This design was run with a modified .lib file in place of the original IHP SG13G2 PDK's. Gate delays, capacitances and power were changed (see the excerpt below), so these are not the results of the original IHP SG13G2. The PDK's .lef, .gds and wire RC files are unchanged.

$ cat src/rtl/register_mod_nbits_if.sv
// -----------------------------------------------------------------------------
// register_mod_nbits_if
//   Bundles the synchronous control, data and status signals of one
//   register_mod_nbits stage. Clock and Clear_n are not in the bundle; they
//   stay plain ports on the register.
//
//   Control (driven by master): Enable, Sclr, Load, Inc, Dec, D[WIDTH-1:0]
//   Status  (driven by slave) : Q[WIDTH-1:0], Q_n[WIDTH-1:0],
//                               Carry, Borrow, Load_err
//
//   master : the block that issues requests, for example a controller or an
//            upstream stage.
//   slave  : the register itself.
// -----------------------------------------------------------------------------
interface register_mod_nbits_if #(
  parameter int WIDTH = 13
);
  logic             Enable;
  logic             Sclr;
  logic             Load;
  logic             Inc;
  logic             Dec;
  logic [WIDTH-1:0] D;
  logic [WIDTH-1:0] Q;
  logic [WIDTH-1:0] Q_n;
  logic             Carry;
  logic             Borrow;
  logic             Load_err;

  modport master (
    output Enable, Sclr, Load, Inc, Dec, D,
    input  Q, Q_n, Carry, Borrow, Load_err
  );

  modport slave (
    input  Enable, Sclr, Load, Inc, Dec, D,
    output Q, Q_n, Carry, Borrow, Load_err
  );
endinterface

$ cat src/rtl/register_mod_nbits.sv
// -----------------------------------------------------------------------------
// register_mod_nbits
//   Register of WIDTH bits that counts modulo MODULUS. It supports a
//   synchronous clear, a range-checked parallel load, and increment or
//   decrement with wrap. Registered Carry and Borrow pulses let several
//   instances be chained into a cascade.
//
//   Parameters: WIDTH (1..16), MODULUS (2..2^WIDTH), RESET_VAL (< MODULUS)
//   Ports:
//     Clock    rising-edge clock
//     Clear_n  asynchronous active-low reset; forces Q to RESET_VAL and
//              clears all pulses
//     bus      register_mod_nbits_if.slave
//                Enable, Sclr, Load, Inc, Dec, D  -> requests
//                Q, Q_n, Carry, Borrow, Load_err  <- state and pulses
//
//   Request priority when Enable=1:
//     Sclr > Load > Inc only > Dec only > (Inc and Dec together = no-op)
// -----------------------------------------------------------------------------
module register_mod_nbits #(
  parameter int WIDTH     = 13,
  parameter int MODULUS   = 8192,
  parameter int RESET_VAL = 0
) (
  input logic                  Clock,
  input logic                  Clear_n,
  register_mod_nbits_if.slave  bus
);

  // Stop elaboration on an illegal configuration.
  if (WIDTH < 1 || WIDTH > 16) begin : g_bad_width
    $error("register_mod_nbits: WIDTH=%0d outside 1..16", WIDTH);
  end
  if (MODULUS < 2 || MODULUS > (1 << WIDTH)) begin : g_bad_modulus
    $error("register_mod_nbits: MODULUS=%0d outside 2..2^WIDTH", MODULUS);
  end
  if (RESET_VAL < 0 || RESET_VAL >= MODULUS) begin : g_bad_reset_val
    $error("register_mod_nbits: RESET_VAL=%0d not below MODULUS", RESET_VAL);
  end
  if ($bits(bus.D) != WIDTH) begin : g_bad_bus
    $error("register_mod_nbits: interface width differs from WIDTH");
  end

  // The limit is held in WIDTH+1 bits so that MODULUS = 2^WIDTH is still
  // representable and the range check on D cannot overflow.
  localparam logic [WIDTH:0]   LIMIT  = (WIDTH+1)'(MODULUS);
  localparam logic [WIDTH-1:0] LAST_Q = WIDTH'(MODULUS - 1);
  localparam logic [WIDTH-1:0] RST_Q  = WIDTH'(RESET_VAL);

  logic [WIDTH-1:0] q;
  logic [WIDTH-1:0] q_next;
  logic             carry;
  logic             carry_next;
  logic             borrow;
  logic             borrow_next;
  logic             load_err;
  logic             load_err_next;

  always_comb begin
    // NOTE: every output of this block gets a default first. Without these
    // defaults, a path that does not assign a signal would infer a latch.
    q_next        = q;
    carry_next    = 1'b0;
    borrow_next   = 1'b0;
    load_err_next = 1'b0;

    if (bus.Enable) begin
      if (bus.Sclr) begin
        q_next = RST_Q;
      end else if (bus.Load) begin
        if ({1'b0, bus.D} < LIMIT) begin
          q_next = bus.D;
        end else begin
          load_err_next = 1'b1;   // out-of-range data is rejected; Q holds
        end
      end else if (bus.Inc && !bus.Dec) begin
        if (q == LAST_Q) begin
          q_next     = '0;
          carry_next = 1'b1;
        end else begin
          q_next = q + WIDTH'(1);
        end
      end else if (bus.Dec && !bus.Inc) begin
        if (q == '0) begin
          q_next      = LAST_Q;
          borrow_next = 1'b1;
        end else begin
          q_next = q - WIDTH'(1);
        end
      end
      // Inc and Dec together, or no request at all: Q holds.
    end
  end

  // Release of Clear_n is not synchronised here. The integrator must supply
  // a clean deassertion.
  always_ff @(posedge Clock or negedge Clear_n) begin
    // NOTE: state is updated with non-blocking assignments, so every flop
    // samples values from before the edge. Blocking assignments here would
    // create order-dependent races between flops.
    if (!Clear_n) begin
      q        <= RST_Q;
      carry    <= 1'b0;
      borrow   <= 1'b0;
      load_err <= 1'b0;
    end else begin
      q        <= q_next;
      carry    <= carry_next;
      borrow   <= borrow_next;
      load_err <= load_err_next;
    end
  end

  assign bus.Q        = q;
  assign bus.Q_n      = ~q;   // combinational, so it tracks Q through reset
  assign bus.Carry    = carry;
  assign bus.Borrow   = borrow;
  assign bus.Load_err = load_err;

endmodule

$ cat src/flat_wrapper.sv
// flat-port wrapper written by rule: the top's interface ports become plain ports
module register_mod_nbits_flat 
#(
  parameter int WIDTH     = 13,
  parameter int MODULUS   = 8192,
  parameter int RESET_VAL = 0
)
  (Clock, Clear_n, bus_Enable, bus_Sclr, bus_Load, bus_Inc, bus_Dec, bus_D, bus_Q, bus_Q_n, bus_Carry, bus_Borrow, bus_Load_err);
  register_mod_nbits_if #(.WIDTH(WIDTH)) bus_i ();
  input logic Clock;
  input logic Clear_n;
  input wire logic [$bits(bus_i.Enable)-1:0] bus_Enable;
  input wire logic [$bits(bus_i.Sclr)-1:0] bus_Sclr;
  input wire logic [$bits(bus_i.Load)-1:0] bus_Load;
  input wire logic [$bits(bus_i.Inc)-1:0] bus_Inc;
  input wire logic [$bits(bus_i.Dec)-1:0] bus_Dec;
  input wire logic [$bits(bus_i.D)-1:0] bus_D;
  output wire logic [$bits(bus_i.Q)-1:0] bus_Q;
  output wire logic [$bits(bus_i.Q_n)-1:0] bus_Q_n;
  output wire logic [$bits(bus_i.Carry)-1:0] bus_Carry;
  output wire logic [$bits(bus_i.Borrow)-1:0] bus_Borrow;
  output wire logic [$bits(bus_i.Load_err)-1:0] bus_Load_err;
  assign bus_i.Enable = bus_Enable;
  assign bus_i.Sclr = bus_Sclr;
  assign bus_i.Load = bus_Load;
  assign bus_i.Inc = bus_Inc;
  assign bus_i.Dec = bus_Dec;
  assign bus_i.D = bus_D;
  assign bus_Q = bus_i.Q;
  assign bus_Q_n = bus_i.Q_n;
  assign bus_Carry = bus_i.Carry;
  assign bus_Borrow = bus_i.Borrow;
  assign bus_Load_err = bus_i.Load_err;
  register_mod_nbits #(.WIDTH(WIDTH), .MODULUS(MODULUS), .RESET_VAL(RESET_VAL)) u_core (.Clock(Clock), .Clear_n(Clear_n), .bus(bus_i));
endmodule
$ cat config.mk
export PLATFORM = ihp-sg13g2
export DESIGN_NAME = register_mod_nbits_flat
export DESIGN_NICKNAME = d
export VERILOG_FILES = /design/src/rtl/register_mod_nbits_if.sv /design/src/rtl/register_mod_nbits.sv /design/src/flat_wrapper.sv
export SDC_FILE = /design/constraint.sdc
export NUM_CORES = 1
export LEC_CHECK = 0
export BUFFER_PORTS_ARGS = -buffer_cell sg13g2_buf_2
export CAP_MARGIN = 20
export CORE_UTILIZATION = 55
export DETAILED_ROUTE_END_ITERATION = 6
export GPL_ROUTABILITY_DRIVEN = 0
export LIB_FILES = /design/modified/sg13g2_stdcell_typ_1p20V_25C.lib
export PLACE_DENSITY = 0.86
export SYNTH_ARGS = -nofsm -noshare
export SYNTH_HDL_FRONTEND = slang
export SYNTH_SLANG_ARGS = --single-unit
export TNS_END_PERCENT = 5
$ cat constraint.sdc
create_clock -name Clock -period 1.45 [get_ports Clock]
set_input_delay 0 -clock Clock [delete_from_list [all_inputs] [get_ports Clock]]
set_output_delay 0 -clock Clock [all_outputs]
set_load 0.01 [all_outputs]
$ cat ihp-sg13g2_excerpts/config.mk
# Some lines of ihp-sg13g2/config.mk
# A value set with ?= is a default, which the design's own settings replace.
export DONT_USE_CELLS += \
sg13g2_lgcp_1 \
sg13g2_sighold \
sg13g2_slgcp_1 \
sg13g2_dfrbp_2
export MIN_ROUTING_LAYER    ?= Metal2
export MAX_ROUTING_LAYER    ?= Metal5
$ cat ihp-sg13g2_excerpts/tech.lef
# Some lines of ihp-sg13g2/lef/sg13g2_tech.lef
LAYER Metal2
  TYPE ROUTING ;
  DIRECTION VERTICAL ;
  PITCH 0.48 ;
  WIDTH 0.20 ;
END Metal2
LAYER Metal3
  TYPE ROUTING ;
  DIRECTION HORIZONTAL ;
  PITCH 0.42 ;
  WIDTH 0.20 ;
END Metal3
LAYER Metal4
  TYPE ROUTING ;
  DIRECTION VERTICAL ;
  PITCH 0.48 ;
  WIDTH 0.20 ;
END Metal4
LAYER Metal5
  TYPE ROUTING ;
  DIRECTION HORIZONTAL ;
  PITCH 0.42 ;
  WIDTH 0.20 ;
END Metal5
# Some lines of ihp-sg13g2/lef/sg13g2_stdcell.lef
SITE CoreSite
  CLASS CORE ;
  SIZE 0.48 BY 3.78 ;
END CoreSite
$ cat ihp-sg13g2_excerpts/setRC.tcl
# Some lines of ihp-sg13g2/setRC.tcl
# Resistance in kohm and capacitance in pF, per um of wire. Final timing uses extracted values instead.
set_layer_rc -layer Metal2 -resistance 2.53519E-03 -capacitance 1.69121E-04
set_layer_rc -layer Metal3 -resistance 1.54329E-03 -capacitance 1.82832E-04
set_layer_rc -layer Metal4 -resistance 6.31424E-04 -capacitance 1.66454E-04
set_layer_rc -layer Metal5 -resistance 6.84051E-04 -capacitance 8.57431E-05
set_wire_rc -signal -resistance 2.07259E-03 -capacitance 1.73072E-04
set_wire_rc -clock -resistance 2.48603E-03 -capacitance 1.44812E-04
$ cat ihp-sg13g2_excerpts/modified/cells.lib
/* Modified .lib (not the original IHP SG13G2 values) */
/* Excerpt of the modified library that the flow read. It holds, for a selection of cell families,
   the type with the most total area after synthesis of run 1. Some cells of the worst setup path
   after synthesis of run 1 are included. Delay tables are given for some arcs of that path, cut to
   the rows and columns near its slews and loads. Of an arc's conditions, only those that set its
   delay on the path are kept. Further tables are examples, with their first few index points only.
   Other cells, attributes and tables are omitted. */
/* /design/modified/sg13g2_stdcell_typ_1p20V_25C.lib (modified) */
library (sg13g2_stdcell_typ_1p20V_25C) {
  delay_model : table_lookup;
  capacitive_load_unit (1,pf);
  leakage_power_unit : "1pW";
  time_unit : "1ns";
  voltage_unit : "1V";
  nom_voltage : 1.2;
  power_lut_template (POWER_7x7ds1) {
    variable_1 : input_transition_time;
    variable_2 : total_output_net_capacitance;
  }
  lu_table_template (TIMING_DELAY_7x7ds1) {
    variable_1 : input_net_transition;
    variable_2 : total_output_net_capacitance;
  }
  power_lut_template (passive_POWER_7x1ds1) {
    variable_1 : input_transition_time;
  }
  cell (sg13g2_a22oi_1) {
    area : 10.8486;
    cell_leakage_power : 111.092;
    pin (Y) {
      direction : "output";
      function : "!((A1*A2)+(B1*B2))";
      timing () {
        related_pin : "A1";
        timing_sense : negative_unate;
        timing_type : combinational;
        cell_rise (TIMING_DELAY_7x7ds1) {
          index_1 ("0.0186, 0.0966");
          index_2 ("0.001, 0.0234");
          values ( \
            "0.0410972, 0.141018", \
            "0.0623413, 0.166331" \
          );
        }
      }
    }
    pin (A1) {
      direction : "input";
      capacitance : 0.00322775;
    }
    pin (A2) {
      direction : "input";
      capacitance : 0.00321952;
    }
    pin (B1) {
      direction : "input";
      capacitance : 0.00315938;
    }
    pin (B2) {
      direction : "input";
      capacitance : 0.00313601;
    }
  }
  cell (sg13g2_and4_1) {
    area : 14.5152;
    cell_leakage_power : 110.894;
    pin (X) {
      direction : "output";
      function : "(A*B*C*D)";
      timing () {
        related_pin : "A";
        timing_sense : positive_unate;
        timing_type : combinational;
        cell_rise (TIMING_DELAY_7x7ds1) {
          index_1 ("0.0186, 0.0966, 0.174");
          index_2 ("0.001, 0.0234");
          values ( \
            "0.0728211, 0.125856", \
            "0.0920704, 0.145544", \
            "0.107792, 0.161853" \
          );
        }
      }
    }
    pin (A) {
      direction : "input";
      capacitance : 0.00239347;
    }
    pin (B) {
      direction : "input";
      capacitance : 0.00252075;
    }
    pin (C) {
      direction : "input";
      capacitance : 0.0025161;
    }
    pin (D) {
      direction : "input";
      capacitance : 0.00252414;
    }
  }
  cell (sg13g2_buf_8) {
    area : 23.5872;
    cell_leakage_power : 512.591;
    pin (X) {
      direction : "output";
      function : "A";
      timing () {
        related_pin : "A";
        timing_sense : positive_unate;
        timing_type : combinational;
        cell_rise (TIMING_DELAY_7x7ds1) {
          index_1 ("0.0186, 0.0966, 0.174");
          index_2 ("0.001, 0.1872, 0.312");
          values ( \
            "0.0391093, 0.0900977, 0.120805", \
            "0.0655749, 0.117387, 0.147989", \
            "0.0827932, 0.135979, 0.166516" \
          );
        }
      }
    }
    pin (A) {
      direction : "input";
      capacitance : 0.00839446;
    }
  }
  cell (sg13g2_dfrbpq_1) {
    area : 48.9888;
    cell_leakage_power : 367.572;
    pin (Q) {
      direction : "output";
      function : "IQ";
      timing () {
        related_pin : "CLK";
        timing_sense : non_unate;
        timing_type : rising_edge;
        cell_rise (TIMING_DELAY_7x7ds1) {
          index_1 ("0.0186, 0.0966");
          index_2 ("0.001, 0.0234");
          values ( \
            "0.0922241, 0.130718", \
            "0.114391, 0.153224" \
          );
        }
      }
    }
    pin (CLK) {
      direction : "input";
      capacitance : 0.00296356;
      internal_power () {
        rise_power (passive_POWER_7x1ds1) {
          index_1 ("0.0186, 0.0966");
          values ( \
            "0.0111573, 0.0107671" \
          );
        }
      }
    }
    pin (D) {
      direction : "input";
      capacitance : 0.00151899;
    }
    pin (RESET_B) {
      direction : "input";
      capacitance : 0.00544273;
    }
    ff (IQ,IQN) {
      clear : "RESET_B'";
      clocked_on : "CLK";
      next_state : "D";
    }
  }
  cell (sg13g2_inv_1) {
    area : 5.4432;
    cell_leakage_power : 51.0326;
    pin (Y) {
      direction : "output";
      function : "!(A)";
      timing () {
        related_pin : "A";
        timing_sense : negative_unate;
        timing_type : combinational;
        cell_rise (TIMING_DELAY_7x7ds1) {
          index_1 ("0.0186, 0.0966");
          index_2 ("0.001, 0.0234");
          values ( \
            "0.0111049, 0.0458443", \
            "0.02151, 0.0687847" \
          );
        }
      }
    }
    pin (A) {
      direction : "input";
      capacitance : 0.0029248;
    }
  }
  cell (sg13g2_mux2_1) {
    area : 18.144;
    cell_leakage_power : 160.12;
    pin (X) {
      direction : "output";
      function : "(!S*A0)+(S*A1)";
      timing () {
        related_pin : "S";
        timing_sense : negative_unate;
        timing_type : combinational;
        when : "(A0 * !A1)";
        cell_fall (TIMING_DELAY_7x7ds1) {
          index_1 ("0.0186, 0.0966");
          index_2 ("0.001, 0.0234");
          values ( \
            "0.0956388, 0.141232", \
            "0.118674, 0.164218" \
          );
        }
      }
    }
    pin (A0) {
      direction : "input";
      capacitance : 0.00325324;
    }
    pin (A1) {
      direction : "input";
      capacitance : 0.00337499;
    }
    pin (S) {
      direction : "input";
      capacitance : 0.00590886;
    }
  }
  cell (sg13g2_mux2_2) {
    area : 19.9584;
    pin (X) {
      direction : "output";
      function : "(!S*A0)+(S*A1)";
      timing () {
        related_pin : "A0";
        timing_sense : positive_unate;
        timing_type : combinational;
        cell_rise (TIMING_DELAY_7x7ds1) {
          index_1 ("0.0966, 0.174");
          index_2 ("0.001, 0.0468");
          values ( \
            "0.0881054, 0.142062", \
            "0.106992, 0.162082" \
          );
        }
      }
    }
    pin (A0) {
      direction : "input";
      capacitance : 0.00324333;
    }
    pin (A1) {
      direction : "input";
      capacitance : 0.00336407;
    }
    pin (S) {
      direction : "input";
      capacitance : 0.00589935;
    }
  }
  cell (sg13g2_nand3_1) {
    area : 9.072;
    pin (Y) {
      direction : "output";
      function : "!(A*B*C)";
      timing () {
        related_pin : "A";
        timing_sense : negative_unate;
        timing_type : combinational;
        cell_rise (TIMING_DELAY_7x7ds1) {
          index_1 ("0.0186, 0.0966");
          index_2 ("0.001, 0.0234");
          values ( \
            "0.0153712, 0.0536323", \
            "0.0295765, 0.0794208" \
          );
        }
      }
    }
    pin (A) {
      direction : "input";
      capacitance : 0.00267819;
    }
    pin (B) {
      direction : "input";
      capacitance : 0.00279883;
    }
    pin (C) {
      direction : "input";
      capacitance : 0.00277063;
    }
  }
  cell (sg13g2_nand4_1) {
    area : 10.8864;
    cell_leakage_power : 113.549;
    pin (Y) {
      direction : "output";
      function : "!(A*B*C*D)";
      timing () {
        related_pin : "A";
        timing_sense : negative_unate;
        timing_type : combinational;
        cell_fall (TIMING_DELAY_7x7ds1) {
          index_1 ("0.0186, 0.0966, 0.174");
          index_2 ("0.001, 0.0234");
          values ( \
            "0.0342853, 0.141726", \
            "0.0499703, 0.161701", \
            "0.0610218, 0.181647" \
          );
        }
      }
      internal_power () {
        related_pin : "D";
        rise_power (POWER_7x7ds1) {
          index_1 ("0.0186, 0.0966");
          index_2 ("0.001, 0.0234");
          values ( \
            "0.00268987, 0.00264667", \
            "0.00245684, 0.00255079" \
          );
        }
      }
    }
    pin (A) {
      direction : "input";
      capacitance : 0.00267006;
    }
    pin (B) {
      direction : "input";
      capacitance : 0.00279962;
    }
    pin (C) {
      direction : "input";
      capacitance : 0.00281704;
    }
    pin (D) {
      direction : "input";
      capacitance : 0.00278939;
    }
  }
  cell (sg13g2_nor3_1) {
    area : 9.072;
    cell_leakage_power : 114.101;
    pin (Y) {
      direction : "output";
      function : "!(A+B+C)";
      timing () {
        related_pin : "C";
        timing_sense : negative_unate;
        timing_type : combinational;
        cell_rise (TIMING_DELAY_7x7ds1) {
          index_1 ("0.0186, 0.0966");
          index_2 ("0.001, 0.0234, 0.039");
          values ( \
            "0.0390287, 0.181691, 0.278687", \
            "0.0567489, 0.202577, 0.299954" \
          );
        }
      }
      internal_power () {
        related_pin : "C";
        rise_power (POWER_7x7ds1) {
          index_1 ("0.0186, 0.0966");
          index_2 ("0.001, 0.0234, 0.039");
          values ( \
            "0.00310468, 0.0034462, 0.00343947", \
            "0.00296359, 0.00322198, 0.00323774" \
          );
        }
      }
    }
    pin (A) {
      direction : "input";
      capacitance : 0.00361318;
    }
    pin (B) {
      direction : "input";
      capacitance : 0.00362671;
    }
    pin (C) {
      direction : "input";
      capacitance : 0.00347851;
    }
  }
  cell (sg13g2_o21ai_1) {
    area : 9.072;
    cell_leakage_power : 100.046;
    pin (Y) {
      direction : "output";
      function : "!((A1+A2)*B1)";
      timing () {
        related_pin : "A1";
        timing_sense : negative_unate;
        timing_type : combinational;
        cell_rise (TIMING_DELAY_7x7ds1) {
          index_1 ("0.0186, 0.0966, 0.174");
          index_2 ("0.001, 0.0234, 0.039");
          values ( \
            "0.0601573, 0.201264, 0.297886", \
            "0.0858135, 0.230429, 0.327305", \
            "0.102496, 0.255389, 0.352619" \
          );
        }
      }
    }
    pin (A1) {
      direction : "input";
      capacitance : 0.00313554;
    }
    pin (A2) {
      direction : "input";
      capacitance : 0.00310676;
    }
    pin (B1) {
      direction : "input";
      capacitance : 0.00298496;
    }
  }
  cell (sg13g2_or2_1) {
    area : 9.072;
    cell_leakage_power : 137.874;
    pin (X) {
      direction : "output";
      function : "(A+B)";
      timing () {
        related_pin : "A";
        timing_sense : positive_unate;
        timing_type : combinational;
        cell_rise (TIMING_DELAY_7x7ds1) {
          index_1 ("0.0186, 0.0966, 0.174");
          index_2 ("0.001, 0.0234, 0.039");
          values ( \
            "0.0310017, 0.0672876, 0.0911757", \
            "0.0514417, 0.0880154, 0.111933", \
            "0.0646234, 0.101675, 0.12557" \
          );
        }
      }
    }
    pin (A) {
      direction : "input";
      capacitance : 0.00241938;
    }
    pin (B) {
      direction : "input";
      capacitance : 0.00225118;
    }
  }
  cell (sg13g2_tielo) {
    area : 7.2576;
    cell_leakage_power : 63.0543;
    pin (L_LO) {
      direction : "output";
      function : "0";
    }
  }
  cell (sg13g2_xnor2_1) {
    area : 14.5152;
    cell_leakage_power : 186.976;
    pin (Y) {
      direction : "output";
      function : "!(A^B)";
      timing () {
        related_pin : "A";
        timing_sense : non_unate;
        timing_type : combinational;
        cell_rise (TIMING_DELAY_7x7ds1) {
          index_1 ("0.0186, 0.0966");
          index_2 ("0.001, 0.0234");
          values ( \
            "0.0320937, 0.109985", \
            "0.0483433, 0.128964" \
          );
        }
      }
    }
    pin (A) {
      direction : "input";
      capacitance : 0.0053407;
    }
    pin (B) {
      direction : "input";
      capacitance : 0.00483389;
    }
  }
}
# results with the modified .lib
Yosys cells after proc, flatten, opt, wreduce, memory -nomap -nowiden:

Index checks and enable logic that the tools add are counted.

* muxes and demuxes: 17
* bitwise logic cells: 1
* add/subtract/negate cells: 2
* reductions and logical operators: 7
* eq/ne operators: 1

Operators with widths (number)
* 13-bit 2-to-1 mux: 6
* 13-bit by 1-bit adder with 13-bit output (second input constant): 1
* 13-bit equality test (second input constant): 1
* 13-bit logical NOT: 1
* 13-bit NOT: 1
* 13-bit by 1-bit subtractor with 13-bit output (second input constant): 1
* 1-bit 2-to-1 mux: 11
* 4-bit nonzero test: 1
* 1-bit logical AND: 2
* 1-bit logical NOT: 2
* 2-bit AND reduction: 1

* word-level logic and storage cells: 31
* flip-flop bits (word level): 15
* input bits: 20

Logic depth before layout (Yosys ltp):

Gate-level depths: netlist of run 1.

* depth after elaboration: 7
* mapped depth: 8

Least setup slack after synthesis of run 1:

Ideal clock, no wire load.

* path type: reg2reg
* start: register u_core.q[3] (netlist: u_core.bus.Q[3])
* end: register u_core.q[7] (netlist: u_core.bus.Q[7])
* cell stages (with the launch flop): 7
* arrival: 0.606 ns
* setup slack: 0.777 ns
* library setup time: 0.067 ns
* buffers on the path: 1
* path through: dfrbpq_1 buf_8 nand4_1 nor3_1 mux2_2 mux2_1 nand3_1

* word-level cells in the longest chain between the ends: 6

RTL lines
* start: declaration: line register_mod_nbits.sv:50 `logic [WIDTH-1:0] q;`
* start signal: assignment: line register_mod_nbits.sv:107 `q <= q_next;`
* 13-bit by 1-bit subtractor with 13-bit output / 13-bit logical NOT (equally long branches): line register_mod_nbits.sv:88, register_mod_nbits.sv:84
* 13-bit 2-to-1 mux: line register_mod_nbits.sv:84 `if (q == '0) begin`
* 13-bit 2-to-1 mux: line register_mod_nbits.sv:83 `end else if (bus.Dec && !bus.Inc) begin`
* 13-bit 2-to-1 mux *: line register_mod_nbits.sv:76 `end else if (bus.Inc && !bus.Dec) begin`
* 13-bit 2-to-1 mux *: line register_mod_nbits.sv:70 `end else if (bus.Load) begin`
* 13-bit 2-to-1 mux *: line register_mod_nbits.sv:68 `if (bus.Sclr) begin`

Every way passes the cells marked *; elsewhere a longest branch is shown, timed or not. The select of a mux whose other input is x is not followed.
A chain may end at the register's enable or synchronous reset.

Final worst setup path of run 1:

* start: register u_core.q[1] (netlist: u_core.bus.Q[1])
* end: register u_core.q[8] (netlist: u_core.bus.Q[8])

The elaborated chain is that of the path after synthesis.

Cells and area after synthesis of run 1, for the excerpt's cell types:

Cells by type
* dfrbpq_1: number 15, area 734.8 um2
* nor3_1: number 14, area 127.0 um2
* nand4_1: number 11, area 119.8 um2
* o21ai_1: number 11, area 99.8 um2
* mux2_1: number 5, area 90.7 um2
* nand3_1: number 10, area 90.7 um2
* inv_1: number 15, area 81.6 um2
* a22oi_1: number 7, area 75.9 um2
* buf_8: number 3, area 70.8 um2
* and4_1: number 2, area 29.0 um2
* xnor2_1: number 2, area 29.0 um2
* or2_1: number 3, area 27.2 um2
* mux2_2: number 1, area 20.0 um2
* tielo: number 1, area 7.3 um2
* other types (17): number 68, area 638.7 um2
* total: number 168, area 2242.3 um2

Slew, load and delay along the worst setup path after synthesis of run 1:

Ideal clock, no wire load.

* path type: reg2reg
* launch clock arrival: 0.0000 ns

Arcs
* dfrbpq_1: pins CLK->Q, edge in and out rise->rise, input slew 0.0000 ns, fanout 2, load 0.0185 pF, arc delay 0.1170 ns
* buf_8: pins A->X, edge in and out rise->rise, input slew 0.0498 ns, fanout 9, load 0.0290 pF, arc delay 0.0574 ns
* nand4_1: pins A->Y, edge in and out rise->fall, input slew 0.0205 ns, fanout 2, load 0.0102 pF, arc delay 0.0786 ns
* nor3_1: pins C->Y, edge in and out fall->rise, input slew 0.0896 ns, fanout 4, load 0.0125 pF, arc delay 0.1299 ns
* mux2_2: pins A0->X, edge in and out rise->rise, input slew 0.1404 ns, fanout 1, load 0.0060 pF, arc delay 0.1047 ns
* mux2_1: pins S->X, edge in and out rise->fall, input slew 0.0245 ns, fanout 1, load 0.0026 pF, arc delay 0.1007 ns
* nand3_1: pins A->Y, edge in and out fall->rise, input slew 0.0241 ns, fanout 1, load 0.0015 pF, arc delay 0.0172 ns

* arrival: 0.6057 ns
* data required time: 1.3825 ns
* setup slack: 0.7769 ns

# results with the modified .lib
==> results of run 1 <==
per-stage QoR:
| stage | instance area [um2] | total power [mW] | hold WS (ns) | utilization |
|---|---|---|---|---|
| after floorplan | 2240 | 0.924 | 0.0572 | - |
| after global placement | 2600 | 1.04 | 0.121 | 0.679 |
| after detailed placement | 2600 | 1.05 | 0.118 | 0.679 |
| after CTS | 2700 | 1.19 | 0.00550 | 0.705 |
| after global routing | 2700 | 1.27 | 0.000585 | 0.705 |
| final | 2700 | 1.19 | 0.00926 | 0.705 |
final timing paths:
| check | from | to | slack (ns) | cells after the start |
|---|---|---|---|---|
| setup / recovery | u_core.bus.Q[1] | u_core.bus.Q[8] | 0.57 | 6 |
| hold / removal | bus_D[8] | u_core.bus.Q[8] | 0.009 | 3 |
| setup reg to reg | u_core.bus.Q[1] | u_core.bus.Q[8] | 0.57 | 6 |
| hold reg to reg | u_core.bus.Q[12] | u_core.bus.Carry | 0.21 | 2 |
| max in group asynchronous | Clear_n | u_core.bus.Q[10] | 1.14 | 3 |
| min in group asynchronous | Clear_n | u_core.bus.Q[7] | 0.02 | 1 |
critical path: stages (launching register included):
cell and delay, ns:
dfrbpq_1 0.14, buf_1 0.11, nand2_1 0.09, nor3_1 0.20, a22oi_1 0.11, mux2_1 0.10
nand3b_1 0.05
area by class of cell:
class                      count  area [um2]
clock buffer                   5        45.4
clock inverter                 1        5.44
fill                         201        1130
inverter                      15        81.6
multi-input combinational    126        1270
sequential                    15         735
tie                            1        7.26
timing repair buffer          61         555
cell usage in the layout (no fill, tap or decap), types with 8 or more instances in the layout:
| cell type | instances |
|---|---|
| buf_2 | 52 |
| inv_1 | 16 |
| nor2_1 | 15 |
| dfrbpq_1 | 15 |
| nor3_1 | 14 |
| nand4_1 | 11 |
| nand2_1 | 11 |
| o21ai_1 | 11 |
| buf_1 | 11 |
| nand3_1 | 10 |
| a21oi_1 | 8 |
cell families after synthesis:
| group | after synthesis |
|---|---|
| xor+xnor | 3 |
| buf+inv | 26 |
| simple gates | 90 |
| mux | 6 |
| flops | 15 |
| other cells | 1 |
| compound gates | 27 |
sequential cells by signal (all words and copies together) (netlist names):
name / cells
u_core.bus.Carry: 1
u_core.bus.Q: 13
u_core.bus.Borrow: 1
report_power, final:
part / switching (mW) / internal (mW)
clock network: 0.0975 / 0.0405
logic: 0.214 / 0.134
registers: 0.0588 / 0.645
metal layers:
layer	vias up	GRT usage	wire length (um)
Metal1	717	-	-
Metal2	648	0.220	2650
Metal3	68	0.136	2520
Metal4	0	0.00257	381
Metal5	-	0	0
what timing repair did:
item | 4_1_cts | 5_1_grt
hold buffers | 3 | 0
setup endpoints to repair | 0 | 0
endpoints found under the hold margin | 3 | 0
==> reports/results.ini, run 1 <==
[run_status]
outcome = completed

[sta]
fin_tns_setup_ns = 0
skew_ns = 0.00834
slew_viol_final = 0
final-hold-violation-count = 0
period_minus_slack_ns = 0.877
drv_fanout = 0
finalWorstSetupSlack_ns = 0.573
finalCritPeriodShare = 0.605
relSlewSlack = 0.867
worst_slew_pin_slew_ns = 0.333
rsz0062_at_grt = false
clock.fmax_mhz = 1140
finalSetupViolations = 0

[global_route]
grt_pass1_vias = 1444
grt_pass1_wl_um = 9180
grt_max_degree = 9
antenna_found_initial = 0
grtUsageTotal = 0.0869
gr-total-overflow = 0

[clock_tree]
ctsResizeCount = 0
htreeDepth = 2
clock_path_buffers = 2
cts-buffers-inserted = 5
cts_tree = done
root_buffer = buf_2
clkTransAtPathRegs_ns = 0.04
clock_latency_ns = 0.13
cts_setup_buffers = 0
clock_sinks = 15

[floorplanning]
start_util = 0.585
dieHeight_um = 98.9
io_pins = 49
taps = 0
die_area_um2 = 9770
fp-row-count = 16
core_area_um2 = 3830
dieWidth_um = 98.9

[detailed_routing]
dr.pass1.iters = 4
vias = 1433
drcViolationCount = 0
postRouteWirelength_um = 5550
drtIter0Drc = 140
ant_nets = 0
viasPerCell = 6.40
wl_per_cell_um = 24.8

[synth]
syn-cell-area_um2 = 2240
synthXorXnorAreaFrac = 0.0194
ys_seq_area_frac = 0.328
synth_compound_area_frac = 0.116
synth_simple_gate_area_frac = 0.382
synth_top_area_frac = 0.328
syn_nets = 188
synth_comb_area_leader = simple AND/OR/NAND/NOR gates
syn_avg_cell_area_um2 = 13.3
synth_seq_cells = 15
synth_area_leaders = dfrbpq_1 33%, nor3_1 5.7%, nand4_1 5.3%
ys_top_cells_by_count = 15 x dfrbpq_1, 15 x inv_1, 15 x nor2_1
synth_cells = 168
ys_types = 31
ys.flop_type = dfrbpq_1
yosys_warnings = 1
synthMuxAreaShare = 0.0494
synth_largest_area_cell = dfrbpq_1

[finish]
diodes = 0
synthToLayoutAreaGrowth_pct = 20.5
fin_cells = 224
layout-drive-gt1-share = 0.254
nNetsFinal = 245

[placed_design]
dp_slack_ns = 0.605
dpl.hpwl_um = 4530
dp.cells = 215
io_buffers = 47

[worst_setup_path]
start_kind = flip-flop
worstPathMaxFanout = 6
path_class = reg2reg
end_kind = flip-flop
required_ns = 1.50
worst_ep_arrival_time_ns = 0.93

[power]
power_density_nw_per_um2 = 441
power.leakage_nw = 82.2
peakVddDrop_mv = 3.13

[min_path]
min_path_type = in2reg

[flow_run]
max-cap-violations = 0

(Power assumes the default switching activity.)
==> inputs of run 2 (changes only) <==
--- a/config.mk
+++ b/config.mk
@@ -5,13 +5,14 @@
 export SDC_FILE = /design/constraint.sdc
 export NUM_CORES = 1
 export LEC_CHECK = 0
+export ABC_AREA = 1
 export BUFFER_PORTS_ARGS = -buffer_cell sg13g2_buf_2
 export CAP_MARGIN = 20
-export CORE_UTILIZATION = 55
+export CORE_UTILIZATION = 52
 export DETAILED_ROUTE_END_ITERATION = 6
 export GPL_ROUTABILITY_DRIVEN = 0
 export LIB_FILES = /design/modified/sg13g2_stdcell_typ_1p20V_25C.lib
-export PLACE_DENSITY = 0.86
+export PLACE_DENSITY = 0.82
 export SYNTH_ARGS = -nofsm -noshare
 export SYNTH_HDL_FRONTEND = slang
 export SYNTH_SLANG_ARGS = --single-unit
==> constraint.sdc (replaced) <==
create_clock -name Clock -period 0.9 [get_ports Clock]
set_input_delay 0 -clock Clock [delete_from_list [all_inputs] [get_ports Clock]]
set_output_delay 0 -clock Clock [all_outputs]
set_load 0.01 [all_outputs]
# results with the modified .lib
==> run 2 against run 1 <==
Net effect:
- worst hold slack better by 0.0085 ns
- synthesized cell count rose by 14%
- flip-flop and latch count stayed put
- combinational power rose by 33%
- critical endpoint is now u_core.bus.Q[6]
- total power is 49% higher
- largest cell class unchanged
- cell count increased by 11%
- sequential share of layout area up 0.13 points
- register-to-register slack got worse by 0.36 ns
- wire length down 8.1%
- die area rose by 3.7%
==> reports/results.ini, run 2 <==
[run_status]
outcome = completed

[clock_tree]
root_buffer = buf_2
cts-buffers-inserted = 5  ; unchanged
clock_latency_ns = 0.13  ; about the same
cts_setup_buffers = 0  ; unchanged
clock_sinks = 15  ; unchanged
clock_path_buffers = 2  ; unchanged
cts_tree = done
ctsHoldBuffers = 2  ; -1
htreeDepth = 2  ; unchanged
ctsResizeCount = 0  ; unchanged
clkTransAtPathRegs_ns = 0.04  ; about the same

[detailed_routing]
metal2_length_um = 2550  ; -3.7%
postRouteWirelength_um = 5100  ; -8.1%
ant_nets = 0  ; unchanged
viasPerCell = 5.38  ; -16%
wl_per_cell_um = 20.6  ; -17%
drcViolationCount = 0  ; unchanged
dr.max_layer_used = Metal4
drtIter0Drc = 56  ; -60%
vias = 1334  ; -6.9%
routed-wl-metal4_um = 283  ; -26%
wl_metal3_um = 2260  ; -10%
dr.pass1.iters = 4  ; unchanged

[power]
p_clk_frac = 0.132  ; +0.016
internal_power_mw = 1.25  ; +53%
p_sw_mw = 0.520  ; +40%
p_total_mw = 1.77  ; +49%
seq_power_share = 0.606  ; +0.015
power_density_nw_per_um2 = 659  ; +49%
swShare = 0.294  ; -0.0175
combPwrFrac = 0.263  ; -0.030
peakVddDrop_mv = 4.07  ; +30%
power.leakage_nw = 88.4  ; +7.6%

[floorplanning]
io_pins = 49  ; unchanged
fp-row-count = 16  ; unchanged
die_area_um2 = 10100  ; +3.7%
start_util = 0.568  ; -0.0177
core_area_um2 = 3950  ; +3.0%
dieWidth_um = 101  ; +1.8%
taps = 0  ; unchanged
dieHeight_um = 101  ; +1.8%

[synth]
synth_top_area_frac = 0.328  ; about the same
synth_seq_cells = 15  ; unchanged
synth_cells = 192  ; +14%
yosys_warnings = 1  ; unchanged
ys.flop_type = dfrbpq_1
syn-cell-area_um2 = 2240  ; about the same
syn_avg_cell_area_um2 = 11.7  ; -13%
synth_largest_area_cell = dfrbpq_1
syn_nets = 212  ; +13%
ys_types = 23  ; -26%
ys_seq_area_frac = 0.328  ; about the same
synth_area_leaders = dfrbpq_1 33%, nand2_1 15%, nand3_1 12%
ys_top_cells_by_count = 46 x nand2_1, 30 x inv_1, 29 x nand3_1
synth_most_common_cell = nand2_1

[finish]
final_core_util = 0.681  ; -0.0240
diodes = 0  ; unchanged
layout-drive-gt1-share = 0.266  ; +0.0117
nNetsFinal = 269  ; +9.8%
largest_register_ffs = 13  ; unchanged
fin_cells = 248  ; +11%
final_common_cell = buf_2
n_fill_cell = 235  ; +17%
final_area_um2 = 2690  ; -0.47%
layout_common_cells = 52 x buf_2, 46 x nand2_1, 31 x inv_1, 29 x nand3_1, 18 x o21ai_1
synthToLayoutAreaGrowth_pct = 20.0

[sta]
final-hold-violation-count = 0  ; unchanged
clock.fmax_mhz = 1250
timing.hold.ws_ns = 0.0178  ; +0.00853 ns
slew_viol_final = 0  ; unchanged
finalCritPeriodShare = 0.889
finalWorstSetupSlack_ns = 0.0997  ; -0.473 ns
rsz0062_at_grt = false
relSlewSlack = 0.931  ; +0.0642
drv_fanout = 0  ; unchanged
skew_ns = 0.00662  ; -0.00172 ns
worst_slew_pin_slew_ns = 0.172  ; -0.161 ns
finalSetupViolations = 0  ; unchanged
fin_tns_setup_ns = 0  ; unchanged
period_minus_slack_ns = 0.800

[global_route]
grtUsageTotal = 0.0741  ; -0.0128
grt_max_degree = 9  ; unchanged
gr-total-overflow = 0  ; unchanged
antenna_found_initial = 0  ; unchanged
grt_pass1_wl_um = 7960  ; -13%
grt_pass1_vias = 1338  ; -7.3%

[min_path]
min_path_type = in2reg

[worst_setup_path]
end_kind = flip-flop
worstPathMaxFanout = 8  ; +2
worst_ep_arrival_time_ns = 0.85  ; -0.08 ns
start_kind = input port
path_class = in2reg
required_ns = 0.95  ; -0.55 ns

[flow_run]
max-cap-violations = 0  ; unchanged

[placed_design]
dpl.hpwl_um = 4060  ; -10%
place_area_um2 = 2610  ; +0.14%
dp_slack_ns = 0.227  ; -0.378 ns
dp.cells = 240  ; +12%
io_buffers = 47  ; unchanged

run 2: cell types whose count changed after synthesis, sizes merged, moves of 6 or more:
cell / change
nand2: +42
nand3: +19
inv: +18
nor3: -13
nand2b: +8
nand4: -8
a22oi: -7
o21ai: +7
a21oi: -6
buf: -6
mux2: -6
run 2: worst max-delay path: stages:
cell and delay, ns:
dlygate4sd3_1 0.26, buf_2 0.06, inv_1 0.02, nand2_2 0.04, nand3_1 0.03, nand2_2 0.08
inv_4 0.04, nand2_2 0.03, inv_2 0.03, buf_1 0.12, o21ai_1 0.06, nand2b_1 0.05
o21ai_1 0.03
run 2: final timing paths:
kind	cells after the start	start	slack [ns]	endpoint
hold reg to reg	2	u_core.bus.Q[12]	0.19	u_core.bus.Q[12]
hold / removal	4	bus_Load	0.02	u_core.bus.Carry
setup reg to reg	9	u_core.bus.Q[5]	0.21	u_core.bus.Q[12]
max in group asynchronous	2	Clear_n	0.66	u_core.bus.Carry
setup / recovery	13	bus_Dec	0.1	u_core.bus.Q[6]
min in group asynchronous	1	Clear_n	0.04	u_core.bus.Q[5]
run 2: metal layers:
layer   vias to the layer above  GRT usage
Metal5                        -          0
Metal4                        0          0
Metal3                       39      0.115
Metal2                      566      0.191
Metal1                      729          -
run 2: layout make-up:
class	count	area, um2	share of cell area
multi-input cells	138	1200	0.448
tie cells	1	7.26	0.00270
repair buffers	55	503	0.187
flip-flops and latches	15	735	0.273
inverters	33	189	0.0702
clock buffers	5	45.4	0.0169
clock inverters	1	5.44	0.00202
run 2: power groups by stage:
stage | logic [mW] | clock network, mW | registers (mW)
2_1_floorplan | 0.292 | 0 | 1.08
3_3_place_gp | 0.458 | 0 | 1.08
3_5_place_dp | 0.464 | 0 | 1.08
4_1_cts | 0.469 | 0.239 | 1.07
5_1_grt | 0.527 | 0.272 | 1.08
6_report | 0.465 | 0.233 | 1.07
run 2: kinds of logic (layout without fill, tap and decap cells):
kind of cell	after synthesis	after routing	share of synthesized area
buf+inv	38	94	0.131
other cells	1	1	0.00324
flops	15	15	0.328
xor+xnor	2	2	0.0130
compound gates	22	22	0.0923
simple gates	114	114	0.432
